<file path="src/rtl/cf_ifft_1024_8_8_if.sv">
// cf_ifft_1024_8_8_if: sample/twiddle/enable inputs and recovered-pair outputs
// of the inverse radix-2 butterfly.
interface cf_ifft_1024_8_8_if;
   logic [15:0] i1;
   logic [15:0] i2;
   logic [1:0]  i3;
   logic        i4;
   logic        i6;
   logic [15:0] o1;
   logic [15:0] o2;
   logic        o3;
   modport master (output i1, i2, i3, i4, i6, input o1, o2, o3);
   modport slave  (input i1, i2, i3, i4, i6, output o1, o2, o3);
endinterface

</file>
<file path="src/rtl/cf_ifft_1024_8_8.sv">
// cf_ifft_1024_8_8: inverse radix-2 butterfly, A=(X+Y)/2, B=((X-Y)/2)*conj(W),
// three enabled stages with valid tracking and asynchronous reset.
module cf_ifft_1024_8_8 (
   input logic clock_c,
   input logic i5,
   cf_ifft_1024_8_8_if.slave bus
);
   // halved sum at 9 bits, floor shift keeps the result within 8 bits
   function automatic logic [7:0] half_add(input logic [7:0] a, input logic [7:0] b, input logic sub);
      logic [8:0] t;
      t = sub ? {a[7], a} - {b[7], b} : {a[7], a} + {b[7], b};
      return 8'(t >> 1);
   endfunction
   // Q1.7 product, bits [14:7] of the 16-bit signed result
   function automatic logic [7:0] mul_q(input logic [7:0] a, input logic [7:0] b);
      logic signed [15:0] p;
      p = $signed(a) * $signed(b);
      return 8'(p >>> 7);
   endfunction
   logic [15:0] w_c, s1_s, s1_d, s1_w, s2_s, a_q, b_q;
   logic [7:0]  p_rr, p_ii, p_ri, p_ir;
   logic        v1, v2, v3;
   always_comb
      w_c = bus.i3 == 2'd0 ? 16'h7F00 :
            bus.i3 == 2'd1 ? 16'h5A5B :
            bus.i3 == 2'd2 ? 16'h007F : 16'hA55B;
   always_ff @(posedge clock_c or posedge i5) begin
      if (i5) begin
         {s1_s, s1_d, s1_w, v1} <= '0;
         {s2_s, p_rr, p_ii, p_ri, p_ir, v2} <= '0;
         {a_q, b_q, v3} <= '0;
      end else if (bus.i4) begin
         s1_s <= {half_add(bus.i1[15:8], bus.i2[15:8], 1'b0), half_add(bus.i1[7:0], bus.i2[7:0], 1'b0)};
         s1_d <= {half_add(bus.i1[15:8], bus.i2[15:8], 1'b1), half_add(bus.i1[7:0], bus.i2[7:0], 1'b1)};
         s1_w <= w_c;
         v1   <= bus.i6;
         s2_s <= s1_s;
         p_rr <= mul_q(s1_d[15:8], s1_w[15:8]);
         p_ii <= mul_q(s1_d[7:0], s1_w[7:0]);
         p_ri <= mul_q(s1_d[15:8], s1_w[7:0]);
         p_ir <= mul_q(s1_d[7:0], s1_w[15:8]);
         v2   <= v1;
         a_q  <= s2_s;
         b_q  <= {p_rr - p_ii, p_ri + p_ir};
         v3   <= v2;
      end
   end
   assign bus.o1 = a_q;
   assign bus.o2 = b_q;
   assign bus.o3 = v3;
endmodule

</file>
<file path="src/flat_wrapper.sv">
// flat-port wrapper written by rule: the top's interface ports become plain ports
module cf_ifft_1024_8_8_flat 
  (clock_c, i5, bus_i1, bus_i2, bus_i3, bus_i4, bus_i6, bus_o1, bus_o2, bus_o3);
  cf_ifft_1024_8_8_if bus_i ();
  input logic clock_c;
  input logic i5;
  input wire logic [$bits(bus_i.i1)-1:0] bus_i1;
  input wire logic [$bits(bus_i.i2)-1:0] bus_i2;
  input wire logic [$bits(bus_i.i3)-1:0] bus_i3;
  input wire logic [$bits(bus_i.i4)-1:0] bus_i4;
  input wire logic [$bits(bus_i.i6)-1:0] bus_i6;
  output wire logic [$bits(bus_i.o1)-1:0] bus_o1;
  output wire logic [$bits(bus_i.o2)-1:0] bus_o2;
  output wire logic [$bits(bus_i.o3)-1:0] bus_o3;
  assign bus_i.i1 = bus_i1;
  assign bus_i.i2 = bus_i2;
  assign bus_i.i3 = bus_i3;
  assign bus_i.i4 = bus_i4;
  assign bus_i.i6 = bus_i6;
  assign bus_o1 = bus_i.o1;
  assign bus_o2 = bus_i.o2;
  assign bus_o3 = bus_i.o3;
  cf_ifft_1024_8_8 u_core (.clock_c(clock_c), .i5(i5), .bus(bus_i));
endmodule
</file>
<file path="config.mk">
export PLATFORM = asap7
export DESIGN_NAME = cf_ifft_1024_8_8_flat
export DESIGN_NICKNAME = d
export VERILOG_FILES = /design/src/rtl/cf_ifft_1024_8_8_if.sv /design/src/rtl/cf_ifft_1024_8_8.sv /design/src/flat_wrapper.sv
export SDC_FILE = /design/constraint.sdc
export NUM_CORES = 1
export LEC_CHECK = 0
export BUFFER_PORTS_ARGS = -buffer_cell BUFx4_ASAP7_75t_R
export CAP_MARGIN = 40
export CORE_MARGIN = 3
export CORE_UTILIZATION = 35
export CORNER = BC
export CTS_CLUSTER_SIZE = 40
export DETAILED_ROUTE_END_ITERATION = 8
export GPL_TIMING_DRIVEN = 0
export PLACE_DENSITY_LB_ADDON = 0.25
export RECOVER_POWER = 100
export SETUP_SLACK_MARGIN = 10.0
export SLEW_MARGIN = 10
export SYNTH_ARGS = -nofsm -noshare
export SYNTH_HDL_FRONTEND = slang
export SYNTH_SLANG_ARGS = --single-unit
</file>
<file path="constraint.sdc">
# times in ps, capacitances in fF
create_clock -name clock_c -period 750 [get_ports clock_c]
set_input_delay 37.5 -clock clock_c [delete_from_list [all_inputs] [get_ports clock_c]]
set_output_delay 37.5 -clock clock_c [all_outputs]
set_load 3 [all_outputs]
</file>
==> key figures, run 1 <==
Global route
  – Total grt overflow: 0
  – First-pass GRT wire length: 7410 um
  – GRT Resource Usage Total: 0.0682
  – Largest net degree at the start of global routing: 52
  – Number of global-route vias before repair: 12.8k

STA
  – Final min period: 677 ps
  – Maximum clock rate: 1480 MHz
  – RSZ-0062 raised after global routing: no
  – Final hold vios: 0
  – Hold Slack: 1.03 ps
  – Crit share post-route: 0.903
  – Clock Skews: 9.64 ps
  – Rel. slew slack: 0.323
  – Final setup TNS: 0 ps
  – Final Max Slew Viols: 0
  – Worst-margin pin slew: 217 ps
  – Final worst slack: 73.1 ps
  – Final setup vio count: 0

Layout
  – Final instance area: 220 um^2
  – Diode count: 0
  – Fin nets: 1944
  – Share of cells above drive strength 1: 0.382
  – Area growth from synthesis to final layout: 12.8%

Clock network
  – Post-cts resize count: 0
  – Clock Path Buffers: 2
  – CTS buffer count: 17
  – Hold Buf Count CTS: 2
  – Setup bufs post-CTS: 0
  – Number of H-tree levels: 4
  – Root Driver: BUFx8
  – Clk Latency, worst-skew pair: 66 ps
  – Clock sinks: 120
  – CTS tree: built
  – Worst-path clk slew: 10 ps

Setup path
  – Worst Path Buf+Inv: 8
  – Critical path launch point type: flip-flop
  – WS Path Type: reg2reg
  – Worst Path Required: 801 ps
  – Cell depth of the worst flop-to-flop path: 23
  – Slack of the worst reg-to-reg path: 73 ps
  – CP most frequent cell: MAJx2
  – Critical R2R Capture: u_core.p_rr[7]
  – Crit path capture: u_core.p_rr[7]
  – Crit-path slowest cell: FAx1
  – Crit path DAT: 728 ps
  – Worst flop-to-flop path startpoint: u_core.s1_w[14]
  – Endpoint class of the critical path: flip-flop
  – Worst path top cell family by delay: adder cells
  – Crit path max fanout: 10
  – Worst-path cell chain: BUFx2, BUFx2, BUFx2, BUFx2, BUFx2, NOR2x1, FAx1, XNOR2x2, XNOR2x2, FAx1, INVx1, FAx1, INVx1, FAx1, MAJx2, MAJx2, MAJx2, MAJx2, INVx1, MAJx2, MAJx2, XNOR2x2, OA21x2
  – Peak per-stage delay on the critical path: 62 ps
  – CP Launch Point: u_core.s1_w[14]
  – Cell count along the critical path: 23

Logic synthesis
  – Synth cell types: 44
  – Mapped Area: 195 um^2
  – Adder-cell share of the synthesized area: 0.183
  – XOR/XNOR Fraction of Synth Area: 0.129
  – Top cells by count, synth: 286 x INVx1, 142 x FAx1, 129 x OA21x2
  – Cell with the most instances after synthesis: INVx1
  – Top post-synthesis cells by area: DFFASRHQNx1 23%, FAx1 15%, XNOR2x2 9.6%
  – Async SR Flop Fraction: 1.00
  – Warning count from the yosys run: 1
  – Synthesized area per cell: 0.125 um^2
  – Yosys top cell by area: DFFASRHQNx1
  – Synthesized instance count: 1553
  – #FFs+latches synth: 120
  – Main combinational cell family by area after synthesis: simple AND/OR/NAND/NOR gates
  – Complex-gate fraction of the synthesized area: 0.164
  – Simple-gate share of the synthesized area: 0.188
  – Register area share after synthesis: 0.233
  – Top cell type's share of synthesized area: 0.233
  – Post-synth top flop: DFFASRHQNx1

Power and ir drop
  – Total power: 3.86 mW
  – Combinational share of power: 0.792
  – Sw Ratio: 0.421
  – Clk pwr share: 0.102
  – VDD IR max: 5.88 mV
  – Power Internal: 2.23 mW
  – Reg power frac: 0.105
  – P per Cell Area: 17600 nW/um^2
  – Total leakage power: 140 nW
  – Sw power: 1.62 mW

Routing
  – Detailed Route WL: 4880 um
  – Pre-antenna DRT Iters: 4
  – DRC: 0
  – Via-to-Cell Ratio: 6.97
  – DR WL/cell: 2.50 um
  – Detailed-route via count: 13.6k
  – Iteration-0 DRC Markers: 252
  – Antenna-violating nets left: 0

Floorplanning
  – Die Height: 29.6 um
  – Die area: 876 um^2
  – Area of the core: 547 um^2
  – Die X: 29.6 um
  – Site Rows: 86
  – Ports: 71
  – Starting Density: 0.356

Placement
  – Pre-CTS WS: 86.2 ps
  – Routability congestion estimate from global placement: 0.604
  – # port buffers: 69
  – Post-DP HPWL: 3990 um
  – Cell Area, Placed: 213 um^2

Min path
  – Worst hold path class: in2reg

Run status
  – Outcome: completed

Flow run
  – MaxCap Viol Count: 0
==> cell families (layout without fill, tap and decap cells) <==
kind of cell | after synthesis | in the layout
adders and majority gates | 193 | 193
DFF | 120 | 120
and+or+nand+nor | 408 | 408
buffers and inverters | 384 | 489
AOI/OAI and AO/OA | 290 | 290
xor gates and xnor gates | 157 | 157
other | 1 | 120
==> metal layers <==
layer	global-route usage	wire length, um	share of wire
M7	0	0	0
M6	0	3	0.00062
M5	0.0165	150	0.031
M4	0.0201	436	0.089
M3	0.140	2440	0.50
M2	0.153	1840	0.38
==> layout by cell type (no fill, tap or decap), types with 7 or more instances in the layout <==
| master | n |
|---|---|
| INVx1 | 286 |
| FAx1 | 142 |
| OA21x2 | 129 |
| NAND2x1 | 120 |
| DFFASRHQNx1 | 120 |
| TIEHIx1 | 120 |
| XNOR2x2 | 117 |
| BUFx2 | 97 |
| NOR2x1 | 95 |
| AO21x1 | 69 |
| BUFx4 | 69 |
| AND2x2 | 59 |
| MAJx2 | 51 |
| OR2x2 | 49 |
| XOR2x2 | 40 |
| OR3x1 | 33 |
| AND3x1 | 22 |
| AOI21x1 | 20 |
| BUFx16f | 16 |
| OAI21x1 | 15 |
| OR4x1 | 11 |
| AO32x1 | 11 |
| OA211x2 | 9 |
| AND4x1 | 9 |
| OA22x2 | 7 |
==> state kept, by name, summed over array words and instances (netlist names) <==
| register | cells |
|---|---|
| u_core.p_ir | 8 |
| u_core.bus.o2 | 16 |
| u_core.v2 | 1 |
| u_core.s1_w | 5 |
| u_core.s2_s | 16 |
| u_core.s1_s | 16 |
| u_core.p_ri | 8 |
| u_core.bus.o1 | 16 |
| u_core.s1_d | 16 |
| u_core.p_rr | 8 |
| u_core.bus.o3 | 1 |
| u_core.v1 | 1 |
| u_core.p_ii | 8 |
==> power groups by stage <==
stage          clock network (mW)  logic [mW]  registers, mW
2_1_floorplan                   0        2.72          0.407
3_3_place_gp                    0        3.06          0.414
3_5_place_dp                    0        3.08          0.412
4_1_cts                     0.397        3.09          0.407
5_1_grt                     0.407        3.20          0.411
6_report                    0.394        3.06          0.407
==> tightest hold or removal path, delay by kind of cell <==
kind,cells,cell delay [ps]
AOI/OAI and AO/OA,1,16
buffers and inverters,2,27
==> metrics by stage <==
stage | util | instances
2_1_floorplan | - | 1672
3_3_place_gp | 0.388 | 1913
3_5_place_dp | 0.389 | 1915
4_1_cts | 0.403 | 1949
5_1_grt | 0.402 | 1949
6_report | 0.402 | 1949
==> cell type report <==
| cell class | instances | area (um^2) |
|---|---|---|
| clock buffers | 25 | 6.85 |
| plain buffers | 98 | 7.30 |
| clock inverters | 7 | 0.598 |
| inverters | 286 | 12.5 |
| multi-input cells | 1048 | 129 |
| fillers | 2746 | 327 |
| tie cells | 120 | 5.25 |
| well taps | 172 | 5.02 |
| repair buffers | 73 | 7.33 |
| flip-flops and latches | 120 | 45.5 |
==> worst min-delay path by stage <==
stage / start / endpoint / slack (ps) / cells after the start
after floorplan: u_core.s2_s[14] / u_core.s2_s[14] / 38 / 1
after global placement: u_core.v2 / u_core.v2 / 39 / 1
after detailed placement: u_core.s2_s[14] / u_core.s2_s[14] / 39 / 1
after CTS: bus_i6 / u_core.v1 / 1 / 3
after global routing: bus_i6 / u_core.v1 / 0.6 / 3
final: bus_i6 / u_core.v1 / 1 / 3
Note: power is estimated with default switching activity, not from simulation.
==> inputs of run 2 (changes only) <==
==> constraint.sdc (replaced) <==
# times in ps, capacitances in fF
create_clock -name clock_c -period 830 [get_ports clock_c]
set_input_delay 83 -clock clock_c [delete_from_list [all_inputs] [get_ports clock_c]]
set_output_delay 83 -clock clock_c [all_outputs]
set_load 3 [all_outputs]
==> key figures, run 2 (same netlist as run 1, synthesis figures left out) <==
Power and ir drop
  – Combinational share of power: 0.792 (about the same)
  – Total leakage power: 140 nW (about the same)
  – Reg power frac: 0.105 (about the same)
  – Clk pwr share: 0.102 (about the same)
  – Power Internal: 2.02 mW (was 2.23 mW)
  – VDD IR max: 5.31 mV (was 5.88 mV)
  – Total power: 3.48 mW (was 3.86 mW)
  – P per Cell Area: 15900 nW/um^2 (was 17600 nW/um^2)
  – Sw power: 1.47 mW (was 1.62 mW)
  – Sw Ratio: 0.421 (about the same)

Layout
  – Final instance area: 220 um^2 (about the same)
  – Fin cells: 1947 (was 1949)
  – Fill cells: 2749 (was 2746)
  – Area growth from synthesis to final layout: 12.7% (was 12.8%)
  – Commonest cells after routing, fill and taps aside: 286 x INVx1, 142 x FAx1, 129 x OA21x2 (unchanged)
  – Fin nets: 1942 (was 1944)
  – Most common cell after layout, fill and taps aside: INVx1 (unchanged)
  – Core Util, Final: 0.402 (about the same)
  – Share of cells above drive strength 1: 0.381 (was 0.382)
  – Diode count: 0 (unchanged)

Run status
  – Outcome: completed (unchanged)

Min path
  – Worst hold path class: in2reg (unchanged)
  – Hold Crit Depth: 2 (was 3)

Floorplanning
  – Die area: 876 um^2 (unchanged)
  – Ports: 71 (unchanged)
  – Die X: 29.6 um (unchanged)
  – Die Height: 29.6 um (unchanged)
  – Area of the core: 547 um^2 (unchanged)
  – Site Rows: 86 (unchanged)
  – Starting Density: 0.356 (unchanged)

Global route
  – Number of global-route vias before repair: 12.7k (was 12.8k)
  – First-pass GRT wire length: 7400 um (was 7410 um)
  – GRT Resource Usage Total: 0.0681 (was 0.0682)
  – Total grt overflow: 0 (unchanged)
  – Largest net degree at the start of global routing: 52 (unchanged)

STA
  – Rel. slew slack: 0.325 (was 0.323)
  – Final Max Slew Viols: 0 (unchanged)
  – Final worst slack: 152 ps (was 73.1 ps)
  – Worst-margin pin slew: 216 ps (was 217 ps)
  – Final min period: 678 ps (was 677 ps)
  – Clock Skews: 8.83 ps (was 9.64 ps)
  – Final setup TNS: 0 ps (unchanged)
  – Crit share post-route: 0.817 (was 0.903)
  – Final hold vios: 0 (unchanged)
  – Maximum clock rate: 1470 MHz (was 1480 MHz)
  – RSZ-0062 raised after global routing: no (unchanged)
  – Hold Slack: 35.9 ps (was 1.03 ps)
  – Final setup vio count: 0 (unchanged)

Clock network
  – Hold Buf Count CTS: 0 (was 2)
  – Number of H-tree levels: 4 (unchanged)
  – Worst-path clk slew: 10 ps (about the same)
  – Setup bufs post-CTS: 0 (unchanged)
  – CTS buffer count: 17 (unchanged)
  – Root Driver: BUFx8 (unchanged)
  – Clk Latency, worst-skew pair: 70 ps (was 66 ps)
  – Post-cts resize count: 0 (unchanged)
  – CTS tree: built (unchanged)
  – Clock Path Buffers: 2 (unchanged)
  – Clock sinks: 120 (unchanged)

Placement
  – # placed instances: 1915 (unchanged)
  – Routability congestion estimate from global placement: 0.604 (unchanged)
  – Cell Area, Placed: 213 um^2 (unchanged)
  – Pre-CTS WS: 166 ps (was 86.2 ps)
  – # port buffers: 69 (unchanged)
  – Post-DP HPWL: 3990 um (unchanged)

Setup path
  – Critical path launch point type: flip-flop (unchanged)
  – Crit path DAT: 729 ps (was 728 ps)
  – Crit path max fanout: 10 (unchanged)
  – WS Path Type: reg2reg (unchanged)
  – Worst Path Required: 880 ps (was 801 ps)
  – Cell depth of the worst flop-to-flop path: 23 (unchanged)
  – Endpoint class of the critical path: flip-flop (unchanged)

Routing
  – Detailed-route via count: 13.6k (about the same)
  – Iteration-0 DRC Markers: 265 (was 252)
  – Pre-antenna DRT Iters: 4 (unchanged)
  – Antenna-violating nets left: 0 (unchanged)
  – DRC: 0 (unchanged)
  – DR WL/cell: 2.50 um (about the same)
  – Via-to-Cell Ratio: 7.00 (was 6.97)
  – Detailed Route WL: 4870 um (was 4880 um)

Flow run
  – MaxCap Viol Count: 0 (unchanged)
[run 2: routing by layer]
metal	wire length (um)	vias up	global-route usage
M1	-	4840	-
M3	2440	726	0.140
M4	437	100	0.0201
M7	0	-	0
M6	2	0	0
M2	1840	7952	0.153
M5	150	2	0.0164
[run 2: final timing paths]
kind	startpoint	endpoint	slack [ps]
setup / recovery	u_core.s1_w[14]	u_core.p_rr[7]	152
setup reg to reg	u_core.s1_w[14]	u_core.p_rr[7]	152
min in group asynchronous	i5	u_core.p_ir[0]	79
max in group asynchronous	i5	u_core.s2_s[0]	596
hold reg to reg	u_core.s2_s[14]	u_core.s2_s[14]	39
hold / removal	bus_i6	u_core.v1	36
[run 2: critical path, stage by stage, from the launching register on]
cell and delay [ps]:
DFFASRHQNx1 39, BUFx2 30, BUFx2 31, BUFx2 33, BUFx2 34, BUFx2 38, NOR2x1 20, FAx1 62
XNOR2x2 29, XNOR2x2 28, FAx1 27, INVx1 14, FAx1 58, INVx1 20, FAx1 25, MAJx2 26
MAJx2 23, MAJx2 21, MAJx2 22, INVx1 8, MAJx2 18, MAJx2 17, XNOR2x2 20, OA21x2 14
[run 2: power groups by stage]
stage	combinational (mW)	clock (mW)	sequential, mW
final	2.76	0.356	0.367
after global routing	2.89	0.368	0.372
after CTS	2.79	0.359	0.368
after detailed placement	2.79	0	0.372
after global placement	2.76	0	0.374
after floorplan	2.45	0	0.368
[run 2: layout make-up]
| class | instances | area (um^2) | area share |
|---|---|---|---|
| Sequential cell | 120 | 45.5 | 0.207 |
| Clock buffer | 25 | 6.85 | 0.0312 |
| Clock inverter | 7 | 0.598 | 0.00272 |
| Buffer | 98 | 7.33 | 0.0334 |
| Tap cell | 172 | 5.02 | 0.0228 |
| Multi-Input combinational cell | 1048 | 129 | 0.589 |
| Timing Repair Buffer | 71 | 7.19 | 0.0327 |
| Inverter | 286 | 12.5 | 0.0570 |
| Tie cell | 120 | 5.25 | 0.0239 |
